**src/rtl/alu_pipe_if.sv**
```systemverilog
// ---------------------------------------------------------------------------
// alu_pipe_if
//   Handshake bundle between the operand-issue stage, the ALU and the
//   writeback stage.
//
//   Issue side  : in_valid, in_ready, a, b, op, cin
//   Result side : out_valid, out_ready, result, cout, overflow, zero, set
//
//   master : the environment (drives operands, consumes results)
//   slave  : the ALU (accepts operands, produces results)
// ---------------------------------------------------------------------------
interface alu_pipe_if #(
  parameter int WIDTH = 16
);
  logic             in_valid;
  logic             in_ready;
  logic [WIDTH-1:0] a;
  logic [WIDTH-1:0] b;
  logic [2:0]       op;
  logic             cin;
  logic             out_valid;
  logic             out_ready;
  logic [WIDTH-1:0] result;
  logic             cout;
  logic             overflow;
  logic             zero;
  logic             set;

  modport master (
    output in_valid, a, b, op, cin, out_ready,
    input  in_ready, out_valid, result, cout, overflow, zero, set
  );

  modport slave (
    input  in_valid, a, b, op, cin, out_ready,
    output in_ready, out_valid, result, cout, overflow, zero, set
  );
endinterface

```
**src/rtl/alu_pipe.sv**
```systemverilog
// ---------------------------------------------------------------------------
// alu_pipe
//   Registered WIDTH-bit ALU: AND, OR, ADD, SUB, SLT through a ripple of
//   4-bit carry-lookahead groups, with results and flags held in a single
//   output register behind a valid/ready handshake.
//
//   Ports:
//     clk     - clock, all state updates on the rising edge
//     rst_n   - synchronous active-low reset
//     io_bus  - alu_pipe_if.slave: operand issue (in_*, a, b, op, cin)
//               and result delivery (out_*, result, cout, overflow,
//               zero, set)
//
//   Opcodes: 000 AND, 001 OR, 010 ADD, 110 SUB, 111 SLT, 011 MUL.
//   Any other opcode loads result 0 with zero set after one cycle.
//
//   Build option ALU_MUL_EN: when defined, an iterative shift-add
//   multiplier (op 011) is compiled in and takes WIDTH cycles. When
//   undefined, op 011 behaves as an undefined opcode.
// ---------------------------------------------------------------------------
// state  | meaning
// -------+---------------------------------------------------------------
// IDLE   | ready for a new op when the output register is free/draining
// MUL    | one shift-add step per cycle, WIDTH steps (ALU_MUL_EN only)
// ---------------------------------------------------------------------------
module alu_pipe #(
  parameter int WIDTH = 16
) (
  input  logic      clk,
  input  logic      rst_n,
  alu_pipe_if.slave io_bus
);

  localparam int NGRP = WIDTH / 4;
  localparam int MSB  = WIDTH - 1;

  localparam logic [2:0] OP_AND = 3'b000;
  localparam logic [2:0] OP_OR  = 3'b001;
  localparam logic [2:0] OP_ADD = 3'b010;
  localparam logic [2:0] OP_SUB = 3'b110;
  localparam logic [2:0] OP_SLT = 3'b111;
`ifdef ALU_MUL_EN
  localparam logic [2:0] OP_MUL = 3'b011;
`endif

  // output register
  logic [WIDTH-1:0] r_result;
  logic             r_cout;
  logic             r_overflow;
  logic             r_zero;
  logic             r_set;
  logic             r_out_valid;

  // handshake
  logic w_accept;
  logic w_is_mul;
  logic w_load_single;
  logic w_mul_done;
  logic w_in_ready;

  // adder
  logic             w_is_sub;
  logic [WIDTH-1:0] w_b_eff;
  logic             w_c_in;
  logic [WIDTH-1:0] w_sum;
  logic             w_c_out;
  logic             w_ovf_raw;
  logic             w_slt;

  // single-cycle result mux
  logic [WIDTH-1:0] w_res;
  logic             w_cout;
  logic             w_ovf;
  logic             w_set;

  // multiplier completion values
  logic [WIDTH-1:0] w_mul_res;
  logic             w_mul_cout;

  // SUB and SLT both compute a + ~b + 1.
  assign w_is_sub = (io_bus.op == OP_SUB) || (io_bus.op == OP_SLT);
  assign w_b_eff  = w_is_sub ? ~io_bus.b : io_bus.b;
  assign w_c_in   = w_is_sub ? 1'b1 : io_bus.cin;

  // Ripple of 4-bit lookahead groups: carries inside a group come straight
  // from g/p and the group-in carry; the group-out carry uses group G/P.
  always_comb begin : cla_chain
    logic       carry;
    logic [3:0] g;
    logic [3:0] p;
    logic [3:0] c;
    logic       grp_g;
    logic       grp_p;
    carry = w_c_in;
    w_sum = '0;
    g     = '0;
    p     = '0;
    c     = '0;
    grp_g = 1'b0;
    grp_p = 1'b0;
    for (int k = 0; k < NGRP; k++) begin
      g     = io_bus.a[4*k +: 4] & w_b_eff[4*k +: 4];
      p     = io_bus.a[4*k +: 4] ^ w_b_eff[4*k +: 4];
      c[0]  = carry;
      c[1]  = g[0] | (p[0] & carry);
      c[2]  = g[1] | (p[1] & g[0]) | (p[1] & p[0] & carry);
      c[3]  = g[2] | (p[2] & g[1]) | (p[2] & p[1] & g[0])
            | (p[2] & p[1] & p[0] & carry);
      grp_g = g[3] | (p[3] & g[2]) | (p[3] & p[2] & g[1])
            | (p[3] & p[2] & p[1] & g[0]);
      grp_p = &p;
      w_sum[4*k +: 4] = p ^ c;
      carry = grp_g | (grp_p & carry);
    end
    w_c_out = carry;
  end

  assign w_ovf_raw = (io_bus.a[MSB] == w_b_eff[MSB]) && (w_sum[MSB] != io_bus.a[MSB]);
  assign w_slt     = w_sum[MSB] ^ w_ovf_raw;

  always_comb begin
    w_res  = '0;
    w_cout = 1'b0;
    w_ovf  = 1'b0;
    w_set  = 1'b0;
    case (io_bus.op)
      OP_AND: w_res = io_bus.a & io_bus.b;
      OP_OR:  w_res = io_bus.a | io_bus.b;
      OP_ADD: begin
        w_res  = w_sum;
        w_cout = w_c_out;
        w_ovf  = w_ovf_raw;
      end
      OP_SUB: begin
        w_res  = w_sum;
        w_cout = w_c_out;
        w_ovf  = w_ovf_raw;
        w_set  = w_slt;
      end
      OP_SLT: begin
        w_res = {{(WIDTH-1){1'b0}}, w_slt};
        w_set = w_slt;
      end
      default: w_res = '0;
    endcase
  end

`ifdef ALU_MUL_EN
  localparam logic [0:0] S_IDLE = 1'b0;
  localparam logic [0:0] S_MUL  = 1'b1;
  localparam int         CW       = $clog2(WIDTH);
  localparam logic [CW-1:0] CNT_LAST = CW'(WIDTH - 1);

  logic [0:0]       r_state;
  logic [CW-1:0]    r_cnt;
  logic [WIDTH-1:0] r_mcand;
  logic [WIDTH-1:0] r_mplier;
  logic [WIDTH-1:0] r_acc;
  logic             r_hi;

  logic [WIDTH:0]   w_acc_sum;
  logic             w_step_hi;

  assign w_acc_sum = {1'b0, r_acc} + {1'b0, (r_mplier[0] ? r_mcand : {WIDTH{1'b0}})};

  // A multiplicand bit lost off the top only matters if a later multiplier
  // bit would have added it back in, so test the multiplier after its shift.
  assign w_step_hi = w_acc_sum[WIDTH]
                   | (r_mcand[MSB] & (r_mplier[WIDTH-1:1] != '0));

  assign w_is_mul   = (io_bus.op == OP_MUL);
  assign w_mul_done = (r_state == S_MUL) && (r_cnt == CNT_LAST);
  assign w_mul_res  = w_acc_sum[MSB:0];
  assign w_mul_cout = r_hi | w_step_hi;
  assign w_in_ready = (r_state == S_IDLE) && (!r_out_valid || io_bus.out_ready);

  always_ff @(posedge clk) begin
    if (!rst_n) begin
      r_state  <= S_IDLE;
      r_cnt    <= '0;
      r_mcand  <= '0;
      r_mplier <= '0;
      r_acc    <= '0;
      r_hi     <= 1'b0;
    end else begin
      case (r_state)
        S_IDLE: begin
          if (w_accept && w_is_mul) begin
            r_mcand  <= io_bus.a;
            r_mplier <= io_bus.b;
            r_acc    <= '0;
            r_hi     <= 1'b0;
            r_cnt    <= '0;
            r_state  <= S_MUL;
          end
        end
        S_MUL: begin
          r_acc    <= w_acc_sum[MSB:0];
          r_hi     <= r_hi | w_step_hi;
          r_mcand  <= r_mcand << 1;
          r_mplier <= r_mplier >> 1;
          r_cnt    <= r_cnt + CW'(1);
          if (w_mul_done) begin
            r_state <= S_IDLE;
          end
        end
        default: r_state <= S_IDLE;
      endcase
    end
  end
`else
  assign w_is_mul   = 1'b0;
  assign w_mul_done = 1'b0;
  assign w_mul_res  = '0;
  assign w_mul_cout = 1'b0;
  assign w_in_ready = !r_out_valid || io_bus.out_ready;
`endif

  assign w_accept      = io_bus.in_valid && w_in_ready;
  assign w_load_single = w_accept && !w_is_mul;

  // A load and a consume can share an edge; the load wins and out_valid
  // stays high so back-to-back ops flow at one per cycle.
  always_ff @(posedge clk) begin
    if (!rst_n) begin
      r_result    <= '0;
      r_cout      <= 1'b0;
      r_overflow  <= 1'b0;
      r_zero      <= 1'b0;
      r_set       <= 1'b0;
      r_out_valid <= 1'b0;
    end else if (w_load_single) begin
      r_result    <= w_res;
      r_cout      <= w_cout;
      r_overflow  <= w_ovf;
      r_zero      <= (w_res == '0);
      r_set       <= w_set;
      r_out_valid <= 1'b1;
    end else if (w_mul_done) begin
      r_result    <= w_mul_res;
      r_cout      <= w_mul_cout;
      r_overflow  <= 1'b0;
      r_zero      <= (w_mul_res == '0);
      r_set       <= 1'b0;
      r_out_valid <= 1'b1;
    end else if (io_bus.out_ready) begin
      r_out_valid <= 1'b0;
    end
  end

  assign io_bus.in_ready  = w_in_ready;
  assign io_bus.out_valid = r_out_valid;
  assign io_bus.result    = r_result;
  assign io_bus.cout      = r_cout;
  assign io_bus.overflow  = r_overflow;
  assign io_bus.zero      = r_zero;
  assign io_bus.set       = r_set;

endmodule
```
**src/flat_wrapper.sv**
```systemverilog
// flat-port wrapper written by rule: the top's interface ports become plain ports
module alu_pipe_flat 
#(
  parameter int WIDTH = 16
)
  (clk, rst_n, io_bus_in_valid, io_bus_a, io_bus_b, io_bus_op, io_bus_cin, io_bus_out_ready, io_bus_in_ready, io_bus_out_valid, io_bus_result, io_bus_cout, io_bus_overflow, io_bus_zero, io_bus_set);
  alu_pipe_if #(.WIDTH(WIDTH)) io_bus_i ();
  input  logic clk;
  input  logic rst_n;
  input wire logic [$bits(io_bus_i.in_valid)-1:0] io_bus_in_valid;
  input wire logic [$bits(io_bus_i.a)-1:0] io_bus_a;
  input wire logic [$bits(io_bus_i.b)-1:0] io_bus_b;
  input wire logic [$bits(io_bus_i.op)-1:0] io_bus_op;
  input wire logic [$bits(io_bus_i.cin)-1:0] io_bus_cin;
  input wire logic [$bits(io_bus_i.out_ready)-1:0] io_bus_out_ready;
  output wire logic [$bits(io_bus_i.in_ready)-1:0] io_bus_in_ready;
  output wire logic [$bits(io_bus_i.out_valid)-1:0] io_bus_out_valid;
  output wire logic [$bits(io_bus_i.result)-1:0] io_bus_result;
  output wire logic [$bits(io_bus_i.cout)-1:0] io_bus_cout;
  output wire logic [$bits(io_bus_i.overflow)-1:0] io_bus_overflow;
  output wire logic [$bits(io_bus_i.zero)-1:0] io_bus_zero;
  output wire logic [$bits(io_bus_i.set)-1:0] io_bus_set;
  assign io_bus_i.in_valid = io_bus_in_valid;
  assign io_bus_i.a = io_bus_a;
  assign io_bus_i.b = io_bus_b;
  assign io_bus_i.op = io_bus_op;
  assign io_bus_i.cin = io_bus_cin;
  assign io_bus_i.out_ready = io_bus_out_ready;
  assign io_bus_in_ready = io_bus_i.in_ready;
  assign io_bus_out_valid = io_bus_i.out_valid;
  assign io_bus_result = io_bus_i.result;
  assign io_bus_cout = io_bus_i.cout;
  assign io_bus_overflow = io_bus_i.overflow;
  assign io_bus_zero = io_bus_i.zero;
  assign io_bus_set = io_bus_i.set;
  alu_pipe #(.WIDTH(WIDTH)) u_core (.clk(clk), .rst_n(rst_n), .io_bus(io_bus_i));
endmodule
```
**config.mk**
```make
export PLATFORM = asap7
export DESIGN_NAME = alu_pipe_flat
export DESIGN_NICKNAME = d
export VERILOG_FILES = /design/src/rtl/alu_pipe_if.sv /design/src/rtl/alu_pipe.sv /design/src/flat_wrapper.sv
export SDC_FILE = /design/constraint.sdc
export NUM_CORES = 1
export LEC_CHECK = 0
export BUFFER_PORTS_ARGS = -buffer_cell BUFx2_ASAP7_75t_R
export CAP_MARGIN = 20
export CORE_MARGIN = 2
export CORE_UTILIZATION = 44
export CORNER = WC
export DETAILED_ROUTE_END_ITERATION = 7
export PLACE_DENSITY_LB_ADDON = 0.25
export SYNTH_ARGS = -nofsm -noshare
export SYNTH_HDL_FRONTEND = slang
export SYNTH_SLANG_ARGS = --single-unit
export TNS_END_PERCENT = 50
```
**constraint.sdc**
```tcl
# times in ps, capacitances in fF
create_clock -name clk -period 1700 [get_ports clk]
set_input_delay 510 -clock clk [delete_from_list [all_inputs] [get_ports clk]]
set_output_delay 510 -clock clk [all_outputs]
set_load 10 [all_outputs]
```
# --- Yosys cells after proc, flatten, opt, wreduce, memory -nomap -nowiden ---
# Index checks and enable logic that the tools add are counted.
totals:
  inputBits: 40
  elab_cells: 155
  out_inout_bits: 22
  ff_bits: 21
classes:
  reduce_logical: 14
  eq_ne: 6
  bitwise: 116
  n_mux: 13
ops:
  columns: ["cell", "count"]
  rows:
  - ["$pmux W16 S4", 1]
  - ["$and A1 B1 Y1", 60]
  - ["$or A1 B1 Y1", 40]
  - ["$mux W16", 2]
  - ["$xor A4 B4 Y4", 8]
  - ["$and A16 B16 Y16", 1]
  - ["$and A4 B4 Y4", 4]
  - ["$logic_not A16 Y1", 1]
  - ["$not A16 Y16", 1]
  - ["$or A16 B16 Y16", 1]
  - ["$reduce_and A4 Y1", 4]
  - ["$mux W1", 10]
  - ["$eq A3 B3 Y1 const B", 2]
  - ["$reduce_or A2 Y1", 2]
  - ["$eq A3 B1 Y1 const B", 1]
  - ["$eq A3 B2 Y1 const B", 1]
  - ["$logic_not A3 Y1", 1]
  - ["$logic_and A1 B1 Y1", 2]
  - ["$logic_or A1 B1 Y1", 2]
  - ["$reduce_bool A2 Y1", 1]
  - ["$eq A1 B1 Y1", 1]
  - ["$logic_not A1 Y1", 1]
  - ["$ne A1 B1 Y1", 1]
  - ["$xor A1 B1 Y1", 1]

# --- Depth between registers and ports, before layout ---
# Gate-level depths: netlist of run 1.
depth:
  word_depth: 22
  ltp_mapped: 18
  depth_no_buf: 16

# --- Worst setup path after synthesis of run 1 ---
# Ideal clock, no wire load.
synth_path:
  kind: "input -> register"
  startpoint: "input port io_bus_a[5]"
  endpoint: "register u_core.r_zero, in the netlist u_core.io_bus.zero"
  t_required_ps: 1670.0
  arrival_ps: 1287.8
  setup_slack_ps: 382.2
  path_stages: 18
  path_buffers: 2
  cell_sequence: "BUFx6f OA211x2 AO21x1 OA22x2 AO221x1 AO33x2 BUFx6f AO31x2 FAx1 XNOR2x2 XNOR2x2 AO32x1 AO21x1 OR4x1 OR3x1 NOR2x1 AND5x1 AO33x2"
synth_via:
  elab_chain_len: 16
  elab_cells_between_ends: 48
  classes_between: "1 x eq/ne; 2 x mux; 42 x bitwise; 3 x reduce/logical"
synth_rtl:
  columns: ["element", "line_no", "rtl"]
  rows:
  - ["start: declaration", "flat_wrapper.sv:11", "input wire logic [$bits(io_bus_i.a)-1:0] io_bus_a;"]
  - ["$and A4 B4 Y4 / $xor A4 B4 Y4 (equally long branches)", "alu_pipe.sv:102, alu_pipe.sv:103", null]
  - ["$and A1 B1 Y1, on equally long branches", "alu_pipe.sv:109, alu_pipe.sv:110", null]
  - ["$or A1 B1 Y1 / $and A1 B1 Y1 (equally long branches)", "alu_pipe.sv:109, alu_pipe.sv:110", null]
  - ["$or A1 B1 Y1", "alu_pipe.sv:110", "| (p[3] & p[2] & p[1] & g[0]);"]
  - ["$or A1 B1 Y1", "alu_pipe.sv:113", "carry = grp_g | (grp_p & carry);"]
  - ["$and A1 B1 Y1", "alu_pipe.sv:113", null]
  - ["$or A1 B1 Y1", "alu_pipe.sv:113", null]
  - ["$and A1 B1 Y1", "alu_pipe.sv:108", "| (p[2] & p[1] & p[0] & carry);"]
  - ["$or A1 B1 Y1", "alu_pipe.sv:108", null]
  - ["$xor A4 B4 Y4", "alu_pipe.sv:112", "w_sum[4*k +: 4] = p ^ c;"]
  - ["$ne A1 B1 Y1", "alu_pipe.sv:118", "assign w_ovf_raw = (io_bus.a[MSB] == w_b_eff[MSB]) && (w_sum[MSB] != io_bus.a[MSB]);"]
  - ["$logic_and A1 B1 Y1", "alu_pipe.sv:118", null]
  - ["$xor A1 B1 Y1", "alu_pipe.sv:119", "assign w_slt = w_sum[MSB] ^ w_ovf_raw;"]
  - ["$pmux W16 S4 *", "alu_pipe.sv:126", "case (io_bus.op)"]
  - ["$logic_not A16 Y1 *", "alu_pipe.sv:236", "r_zero <= (w_res == '0);"]
  - ["$mux W1 *", "alu_pipe.sv:232", "end else if (w_load_single) begin"]
  - ["end signal: assignment", "alu_pipe.sv:236", null]
  - ["end signal: assignment", "alu_pipe.sv:243", "r_zero <= (w_mul_res == '0);"]
  - ["end: declaration", "alu_pipe.sv:50", "logic r_zero;"]
# Mark *: on every way between the ends. The rest lies on a longest branch, timed or not. The select of a mux whose other input is x is not followed.
# A chain may end at the register's enable or synchronous reset.

# --- Worst setup path in the final report of run 1 ---
layout_path:
  startpoint: "input port io_bus_op[1]"
  endpoint: "register u_core.r_zero, in the netlist u_core.io_bus.zero"
layout_via:
  elab_chain_len: 22
  elab_cells_between_ends: 121
  classes_between: "6 x eq/ne; 4 x mux; 103 x bitwise; 8 x reduce/logical"
layout_rtl:
  columns: ["element", "line_no", "rtl"]
  rows:
  - ["start: declaration", "flat_wrapper.sv:13", "input wire logic [$bits(io_bus_i.op)-1:0] io_bus_op;"]
  - ["$eq A3 B3 Y1", "alu_pipe.sv:81, alu_pipe.sv:126", null]
  - ["$logic_or A1 B1 Y1", "alu_pipe.sv:81", "assign w_is_sub = (io_bus.op == OP_SUB) || (io_bus.op == OP_SLT);"]
  - ["$mux W16", "alu_pipe.sv:82", "assign w_b_eff = w_is_sub ? ~io_bus.b : io_bus.b;"]
  - ["$xor A4 B4 Y4 / $and A4 B4 Y4 (equally long branches)", "alu_pipe.sv:103, alu_pipe.sv:102", null]
  - ["$and A1 B1 Y1, on equally long branches", "alu_pipe.sv:109, alu_pipe.sv:110", null]
  - ["$or A1 B1 Y1, or another cell as far along", "alu_pipe.sv:109", "grp_g = g[3] | (p[3] & g[2]) | (p[3] & p[2] & g[1])"]
  - ["$or A1 B1 Y1 / $and A1 B1 Y1 (equally long branches)", "alu_pipe.sv:109, alu_pipe.sv:110", null]
  - ["$or A1 B1 Y1", "alu_pipe.sv:110", null]
  - ["[6 not listed]", null, null]
  - ["$or A1 B1 Y1", "alu_pipe.sv:108", null]
  - ["$xor A4 B4 Y4", "alu_pipe.sv:112", null]
  - ["$ne A1 B1 Y1", "alu_pipe.sv:118", null]
  - ["$logic_and A1 B1 Y1", "alu_pipe.sv:118", null]
  - ["$xor A1 B1 Y1", "alu_pipe.sv:119", null]
  - ["$pmux W16 S4 *", "alu_pipe.sv:126", null]
  - ["$logic_not A16 Y1 *", "alu_pipe.sv:236", null]
  - ["$mux W1 *", "alu_pipe.sv:232", null]
# Marks and branches as above.

==> flow_summary_export.csv, run 1 <==
group,metric,value,unit
power_and_ir_drop,ir_drop,0.678,mV
synthesis,ys_warn_count,1,
clock_network,cts_buffers,3,
worst_setup_path,crit_required,1749,ps
worst_setup_path,startpoint_type,"input port",
place,place.gp.congestion,0.558,
cells_and_area,drive_above_1_share,0.448,
power_and_ir_drop,power_density,1020,nW/um^2
floorplanning,placementRows,38,
cells_and_area,area_growth_syn_to_layout,6.05,%
routing,via_count,3831,
grt,grt_pass1_vias,3501,
clock_network,cts.sink_count,21,
timing,fmax,0.716,GHz
routing,drt.antenna.violating_nets,0,
floorplanning,start_util,0.457,
cells_and_area,nets,499,
worst_setup_path,crit_path_max_fanout,31,
timing,slew_headroom,0.348,
synthesis,synth_fp_nets,478,
floorplanning,die-area,212,um^2
routing,wl_per_cell,2.04,um
cells_and_area,multiInputGateArea,36.1,um^2
worst_setup_path,regToRegSetupSlack,1078,ps
synthesis,avgSynthCellArea,0.113,um^2
timing,fin_worst_skew,3.52,ps
place,post-dp-hpwl,866,um
clock_network,htree_levels,1,
flow_run,maxCapViolations,0,
clock_network,clkLatencyLatePin,68,ps
routing,drt_wl_total,1.08,mm
cells_and_area,regArea,6.12,um^2
floorplanning,fp.dieH,14.6,um
cells_and_area,mostFrequentLayoutCells,"INVx1 (65), BUFx2 (64), AO21x1 (42), XNOR2x2 (32), AND2x2 (26)",
place,io_buffers,61,
synthesis,synthCells,433,
clock_network,path_clk_slew,58,ps
clock_network,tritoncts,"built",
routing,viasPerCell,7.24,
clock_network,hold_buffers,0,
timing,finalSetupTns,0,ps
worst_setup_path,crit_type,"in -> reg",
clock_network,cts_resized,0,
floorplanning,die_width,14.6,um
timing,whs,85.5,ps
cells_and_area,layout_commonest_cell,"INVx1",
grt,overflow,0,
min_path,min_path_type,"reg -> reg",
synthesis,synth-seq-cells,21,
synthesis,seq_area_frac_synth,0.125,
timing,setup_viol,0,
cells_and_area,n_antenna_cell,0,
cells_and_area,nFillCells,601,
power_and_ir_drop,finalPower,0.0532,mW
worst_setup_path,end_kind,"flop",
routing,first_iter_violations,113,
floorplanning,core-area,107,um^2
timing,fin_crit,1396,ps
grt,grt_max_degree,32,
grt,grt_usage,0.0600,
routing,drc,0,
worst_setup_path,critPathArrivalTime,1445,ps
synthesis,ys_async_sr_fraction,0,
synthesis,mappedNetlistArea,49.1,um^2
power_and_ir_drop,p_leak,542,nW
floorplanning,io-pin-count,62,
timing,postLayoutSetupSlackWorst,304,ps
timing,tightest_slew,209,ps
outcome,status,"complete, no violations",
timing,rsz0062_at_grt,"no",
timing,hold_viol_final,0,
clock_network,cts_buffer_depth,2,
clock_network,cts_root_buffer,"BUFx2",
routing,first_pass_iters,4,
grt,grt_pass1_wl,1.74,mm
clock_network,cts_setup_buffers,0,
synthesis,ys.flop_type,"DFFHQNx1",
synthesis,synth.distinct_cells,48,
place,pre_cts_slack,232,ps
timing,drv_slew,0,
timing,period_share,0.821,
layer usage:
| metal | routed length, um | track usage | share of wire |
|---|---|---|---|
| M2 | 433 | 0.142 | 0.40 |
| M3 | 505 | 0.117 | 0.47 |
| M4 | 98 | 0.0152 | 0.091 |
| M5 | 44 | 0.0154 | 0.041 |
| M6 | 0 | 0 | 0 |
| M7 | 0 | 0 | 0 |
critical path, stage by stage:
cell and delay [ps]:
BUFx2 88, AND2x4 102, XNOR2x2 74, AO221x1 59, NAND3x1 23, AO33x2 68
AO31x2 49, FAx1 41, XNOR2x2 57, XNOR2x2 53, AO32x1 46, AO21x1 39
OR4x1 56, OR3x1 50, NOR2x1 16, AND5x1 58, AO33x2 42
Yosys cell counts, types with 10 or more instances:
library cell | instances | area (um^2)
INVx1 | 65 | 2.84
AO21x1 | 42 | 3.67
XNOR2x2 | 32 | 5.13
BUFx2 | 27 | 1.97
AND2x2 | 26 | 2.27
DFFHQNx1 | 21 | 6.12
NAND2x1 | 18 | 1.57
OA211x2 | 18 | 2.10
MAJx2 | 17 | 2.23
AND3x1 | 14 | 1.22
OR3x1 | 11 | 0.962
AO221x1 | 10 | 1.46
cell families after synthesis:
logic type	share of synthesized area
compound gates	0.308
buf+inv	0.142
simple gates	0.212
xor+xnor	0.148
fa+ha+maj	0.0662
flops	0.125
state kept, by name, summed over array words and instances (netlist names):
signal                   cells
u_core.io_bus.overflow       1
u_core.io_bus.out_valid      1
u_core.io_bus.result        16
u_core.io_bus.set            1
u_core.io_bus.cout           1
u_core.io_bus.zero           1
through the flow:
step                      cells   util  instance area, um^2
final                       529  0.485                 52.1
after global routing        529  0.485                 52.1
after CTS                   529  0.485                 52.1
after detailed placement    525  0.481                 51.7
after global placement      525  0.481                 51.7
after floorplan             433      -                 49.1
power breakdown:
group	internal, mW	switching, mW	total, mW
combinational	0.0154	0.0175	0.0334
sequential	0.0125	0.000302	0.0129
clock	0.00335	0.00346	0.00682
final cells by class:
type | instances | area share
Clock buffer | 4 | 0.00811
Inverter | 65 | 0.0546
Multi-Input combinational cell | 302 | 0.692
Sequential cell | 21 | 0.118
Tap cell | 76 | 0.0425
Timing Repair Buffer | 61 | 0.0853
path summary, 6_finish.rpt:
check,from,end,depth (start not counted)
min reg2reg,u_core.io_bus.result[14]$_SDFFE_PN0P_,u_core.io_bus.result[14]$_SDFFE_PN0P_,1
max reg2reg,u_core.io_bus.out_valid$_SDFFE_PN0P_,u_core.io_bus.zero$_SDFFE_PN0P_,9
max,io_bus_op[1],u_core.io_bus.zero$_SDFFE_PN0P_,17
min,u_core.io_bus.result[14]$_SDFFE_PN0P_,u_core.io_bus.result[14]$_SDFFE_PN0P_,1
Power figures use the tool's default switching activity.
==> inputs of run 2 (changes only) <==
- ABC_AREA: default -> 1
- clock period: 1700 -> 1259 ps (I/O delays scaled with it)
==> flow_summary_export.csv, run 2 <==
group,metric,value,unit
clock_network,cts_setup_buffers,0,
cells_and_area,largest_reg_flops,16,
clock_network,cts.sink_count,21,
timing,slew_headroom,0.362,
cells_and_area,nets,459,
worst_setup_path,r2r_end,"u_core.io_bus.zero$_SDFFE_PN0P_",
cells_and_area,n_antenna_cell,0,
synthesis,seq_area_frac_synth,0.153,
synthesis,avgSynthCellArea,0.107,um^2
worst_setup_path,end_kind,"flop",
timing,finalSetupTns,0,ps
synthesis,yosys.area.top_type,"DFFHQNx1",
timing,period_share,0.849,
worst_setup_path,path_common_cell,"NAND2x1",
worst_setup_path,regToRegSetupSlack,720,ps
timing,tightest_slew,204,ps
timing,fin_crit,1069,ps
routing,drt.antenna.violating_nets,0,
routing,wl_per_cell,1.64,um
cells_and_area,drive_above_1_share,0.368,
worst_setup_path,rr_startpoint,"u_core.io_bus.out_valid$_SDFFE_PN0P_",
grt,overflow,0,
timing,whs,99.7,ps
worst_setup_path,crit_path_max_fanout,20,
grt,grt_max_degree,30,
worst_setup_path,worstRegToRegCells,14,
grt,grt_pass1_wl,1.32,mm
place,place.gp.congestion,0.531,
synthesis,synth-seq-cells,21,
clock_network,cts_buffer_depth,2,
worst_setup_path,crit_type,"in -> reg",
worst_setup_path,startpoint_type,"input port",
floorplanning,die_width,13.5,um
power_and_ir_drop,ir_drop,0.656,mV
worst_setup_path,critical_path_buf_inv_count,2,
synthesis,synth_common_cells,"INVx1 (76), AOI21x1 (41), NAND2x1 (37)",
cells_and_area,area_growth_syn_to_layout,10.8,%
routing,via_count,2919,
synthesis,mappedNetlistArea,40.0,um^2
place,io_buffers,61,
worst_setup_path,slowest_stage,"FAx1",
synthesis,synth.distinct_cells,31,
clock_network,hold_buffers,0,
synthesis,synth_top_area_frac,0.153,
cells_and_area,mostFrequentLayoutCells,"INVx1 (76), BUFx2 (67), AOI21x1 (41), NAND2x1 (37), NOR2x1 (29)",
timing,fmax,0.936,GHz
cells_and_area,nFillCells,522,
worst_setup_path,critPathMaxStageDelay,89,ps
clock_network,htree_levels,1,
cells_and_area,regArea,6.12,um^2
timing,drv_slew,0,
routing,viasPerCell,6.07,
floorplanning,die-area,183,um^2
clock_network,tritoncts,"built",
floorplanning,io-pin-count,62,
synthesis,synth_fp_nets,418,
clock_network,cts_buffers,3,
floorplanning,fp.dieH,13.5,um
worst_setup_path,worstPathCellList,"BUFx2 -> NAND2x2 -> XOR2x1 -> XOR2x2 -> NAND2x2 -> NOR2x1 -> AOI21x1 -> OAI21x1 -> FAx1 -> INVx1 -> AOI22x1 -> NAND2x1 -> NOR3x1 -> NAND2x1 -> NOR3x1 -> NAND3x1 -> NOR2x1 -> NAND2x1 -> NOR2x1 -> NAND2x1 -> AOI21x1",
floorplanning,placementRows,34,
worst_setup_path,path_delay_family,"simple AND/OR/NAND/NOR gates",
worst_setup_path,critPathArrivalTime,1135,ps
synthesis,ys_async_sr_fraction,0,
routing,drc,0,
clock_network,path_clk_slew,51,ps
synthesis,ys.flop_type,"DFFHQNx1",
outcome,status,"complete, no violations",
routing,first_pass_iters,2,
worst_setup_path,crit_required,1326,ps
routing,drt_wl_total,789,um
min_path,min_path_type,"reg -> reg",
cells_and_area,multiInputGateArea,28.0,um^2
floorplanning,core-area,86.8,um^2
place,post-dp-hpwl,693,um
timing,fin_worst_skew,5.60,ps
timing,rsz0062_at_grt,"no",
grt,grt_usage,0.0536,
min_path,worstHoldEndpoint,"u_core.io_bus.set$_SDFFE_PN0P_",
grt,grt_pass1_vias,2797,
clock_network,cts_resized,0,
flow_run,maxCapViolations,0,
cells_and_area,layout_commonest_cell,"INVx1",
clock_network,cts_root_buffer,"BUFx2",
timing,setup_viol,0,
synthesis,synth_area_leaders,"DFFHQNx1 (15%), AOI21x1 (12%), INVx1 (8.3%)",
synthesis,synth.most_common_cell,"INVx1",
power_and_ir_drop,p_leak,455,nW
synthesis,synthCells,373,
timing,hold_viol_final,0,
power_and_ir_drop,power_density,1370,nW/um^2
min_path,hp-start,"u_core.io_bus.set$_SDFFE_PN0P_",
floorplanning,start_util,0.461,
synthesis,ys_warn_count,1,
routing,first_iter_violations,40,
clock_network,clkLatencyLatePin,68,ps
min_path,hold_path_depth,2,
run 2: cell count changes after synthesis, moves of 11 or more:
| cell | previous run | this run |
|---|---|---|
| XNOR2x2 | 32 | 4 |
| AND3x1 | 14 | 3 |
| AOI21x1 | 8 | 41 |
| OAI21x1 | 4 | 17 |
| NAND2x1 | 18 | 37 |
| INVx1 | 65 | 76 |
| AO21x1 | 42 | 8 |
| NOR2x1 | 8 | 29 |
run 2: worst max path at each step:
stage,startpoint,to,cells after the start
2_1_floorplan,io_bus_op[1],u_core.io_bus.zero$_SDFFE_PN0P_,23
3_3_place_gp,io_bus_op[2],u_core.io_bus.zero$_SDFFE_PN0P_,21
3_5_place_dp,io_bus_op[2],u_core.io_bus.zero$_SDFFE_PN0P_,21
4_1_cts,io_bus_op[2],u_core.io_bus.zero$_SDFFE_PN0P_,21
5_1_grt,io_bus_op[2],u_core.io_bus.zero$_SDFFE_PN0P_,21
6_report,io_bus_op[2],u_core.io_bus.zero$_SDFFE_PN0P_,21
run 2: cell type report:
type / instances / share of cell area
well taps: 68 / 0.0447
repair buffers: 63 / 0.104
inverters: 77 / 0.0763
multi-input cells: 248 / 0.631
flip-flops and latches: 21 / 0.138
clock buffers: 4 / 0.00658
run 2: cell families after synthesis:
kind of cell,Yosys count,synth area share
AND/OR/NAND/NOR,109,0.265
buffers and inverters,104,0.148
AO/OA/AOI/OAI,102,0.287
XOR/XNOR,21,0.0852
flip-flops,21,0.153
adder cells (fa/ha/maj),16,0.0616
run 2: power by group:
group | switching (mW) | internal, mW
Sequential | 0.000306 | 0.0169
Combinational | 0.0220 | 0.0144
Clock | 0.00438 | 0.00252
run 2: per-stage QoR:
step           worst slack, ps  total power [mW]   util  area, um^2  std cells
3_5_place_dp               112            0.0549  0.508        44.0        477
2_1_floorplan              222            0.0500      -        40.0        373
3_3_place_gp               129            0.0546  0.508        44.0        477
6_report                   190            0.0609  0.511        44.3        481
5_1_grt                    153            0.0637  0.511        44.3        481
4_1_cts                    190            0.0614  0.511        44.3        481
run 2: tightest hold or removal path: stages (launching register included):
cell and delay, ps:
DFFHQNx1 85, AO21x1 29, AOI21x1 14
run 2: routing by layer:
metal | share of wire | routed length [um] | up-vias | global-route usage
M5 | 0.060 | 47 | 0 | 0.0197
M7 | 0 | 0 | - | 0
M4 | 0.091 | 72 | 34 | 0.0166
M6 | 0 | 0 | 0 | 0
M1 | - | - | 1231 | -
M3 | 0.46 | 362 | 133 | 0.102
M2 | 0.39 | 307 | 1521 | 0.123
==> inputs of run 3 (changes only) <==
- ABC_AREA: 1 -> 0
- clock period: 1259 -> 990 ps (I/O delays scaled with it)
==> flow_summary_export.csv, run 3 (same netlist as run 1, synthesis figures left out) <==
group,metric,value,unit
cells_and_area,mostFrequentLayoutCells,"BUFx2 (131), INVx1 (65), AO21x1 (42), XNOR2x2 (32), AND2x2 (26)",
clock_network,path_clk_slew,51,ps
worst_setup_path,worstPathCellList,"BUFx3 -> AND2x6 -> BUFx6f -> OA22x2 -> OR3x1 -> AO33x2 -> AO31x2 -> FAx1 -> XNOR2x2 -> XNOR2x2 -> AO32x1 -> AO21x1 -> OR4x1 -> OR3x1 -> NOR2x1 -> AND5x1 -> AO33x2",
worst_setup_path,crit_required,1037,ps
flow_run,maxCapViolations,0,
clock_network,cts_root_buffer,"BUFx2",
timing,postLayoutSetupSlackWorst,-22.5,ps
place,dp_cells,615,
routing,wl_m3,568,um
place,post-dp-hpwl,966,um
timing,setup_viol,1,
cells_and_area,n_antenna_cell,0,
cells_and_area,largest_reg_flops,16,
routing,first_pass_iters,4,
cells_and_area,finalInstanceArea,59.4,um^2
floorplanning,placementRows,38,
routing,drt.antenna.violating_nets,0,
worst_setup_path,end_kind,"flop",
routing,first_iter_violations,102,
timing,period_share,1.02,
routing,viasPerCell,6.72,
timing,finalSetupTns,-22.5,ps
worst_setup_path,crit_type,"in -> reg",
timing,slew_headroom,0.485,
worst_setup_path,critPathArrivalTime,1059,ps
cells_and_area,nets,590,
floorplanning,core-area,107,um^2
cells_and_area,finalCoreUtilization,0.552,
grt,grt_usage,0.0640,
place,io_buffers,61,
routing,drt_wl_total,1.15,mm
clock_network,cts_buffer_depth,2,
clock_network,htree_levels,1,
power_and_ir_drop,power_density,1620,nW/um^2
floorplanning,start_util,0.457,
place,pre_cts_slack,-108,ps
worst_setup_path,critPathMaxStageDelay,76,ps
timing,fin_worst_skew,5.77,ps
cells_and_area,area_growth_syn_to_layout,20.9,%
routing,via_count,4167,
routing,wl_m2,435,um
power_and_ir_drop,p_leak,657,nW
worst_setup_path,path_delay_family,"compound AO/OA/AOI/OAI gates",
timing,tightest_slew,165,ps
cells_and_area,fin_cells,620,
worst_setup_path,critical_path_buf_inv_count,2,
routing,wl_per_cell,1.86,um
timing,whs,86.7,ps
outcome,status,"finished with violations",
floorplanning,die_width,14.6,um
min_path,min_path_type,"reg -> reg",
timing,rsz0062_at_grt,"yes",
outcome,violations,"negative setup slack",
place,place_area,58.8,um^2
grt,grt_pass1_wl,1.85,mm
grt,grt_pass1_vias,3962,
timing,fin_crit,1013,ps
timing,fmax,0.988,GHz
grt,grt_max_degree,20,
routing,wl_m4,108,um
clock_network,cts.sink_count,21,
routing,drc,0,
cells_and_area,drive_above_1_share,0.540,
cells_and_area,layout_commonest_cell,"BUFx2",
place,place.gp.congestion,0.574,
floorplanning,die-area,212,um^2
timing,hold_viol_final,0,
clock_network,tritoncts,"built",
worst_setup_path,slowest_stage,"AO33x2",
grt,overflow,0,
power_and_ir_drop,ir_drop,0.954,mV
worst_setup_path,startpoint_type,"input port",
clock_network,cts_buffers,3,
cells_and_area,nFillCells,626,
floorplanning,io-pin-count,62,
clock_network,clkLatencyLatePin,68,ps
worst_setup_path,crit_path_max_fanout,13,
floorplanning,fp.dieH,14.6,um
routing,top_layer,"M5",
timing,drv_slew,0,
power_and_ir_drop,finalPower,0.0960,mW
-- run 3: cell types whose count changed in the layout (fill, tap and decap cells not counted), sizes merged, moves of 12 or more --
cell   delta
AO21     +34
AOI21    -33
BUF      +89
INV      -12
NAND2    -20
NOR2     -21
OAI21    -13
XNOR2    +31
-- run 3: worst paths after layout --
kind                            cells after the start  slack [ps]                                     to                                   from
worst max-delay path                               17         -23        u_core.io_bus.zero$_SDFFE_PN0P_                           io_bus_op[2]
worst min-delay path                                1          87  u_core.io_bus.result[14]$_SDFFE_PN0P_  u_core.io_bus.result[14]$_SDFFE_PN0P_
worst min register to register                      1          87  u_core.io_bus.result[14]$_SDFFE_PN0P_  u_core.io_bus.result[14]$_SDFFE_PN0P_
worst max register to register                      9         456        u_core.io_bus.zero$_SDFFE_PN0P_   u_core.io_bus.out_valid$_SDFFE_PN0P_
-- run 3: per-layer routing --
metal	vias up	track usage
M7	-	0
M6	0	0
M5	0	0.0165
M4	34	0.0147
M3	215	0.134
M2	2220	0.143
M1	1698	-
-- run 3: repair_timing --
| action | 4_1_cts | 5_1_grt |
|---|---|---|
| hold buffers | 0 | 0 |
| pin swaps | 3 | 1 |
| endpoints found under the setup margin | 1 | 1 |
| setup buffers | 1 | 0 |
| resized for setup | 10 | 0 |
-- run 3: report_power, final --
| group | leakage, nW | internal, mW | switching [mW] | total [mW] |
|---|---|---|---|---|
| Combinational | 595 | 0.0325 | 0.0320 | 0.0651 |
| Clock | 3.77 | 0.00321 | 0.00556 | 0.00877 |
| Sequential | 58.1 | 0.0215 | 0.000526 | 0.0221 |
-- run 3: layout make-up --
type	instances	area, um^2	area share
Multi-Input combinational cell	302	36.1	0.608
Timing Repair Buffer	152	11.8	0.199
Clock buffer	4	0.292	0.00491
Tap cell	76	2.22	0.0373
Sequential cell	21	6.12	0.103
Inverter	65	2.84	0.0479
-- run 3: worst register-to-register path: stages, from the launching register on --
cell,delay [ps]
DFFHQNx1,89
OR2x2,58
NAND2x1,26
AO221x1,53
OR5x1,70
OR4x1,62
OR3x1,46
NOR2x1,16
AND5x1,52
AO33x2,42
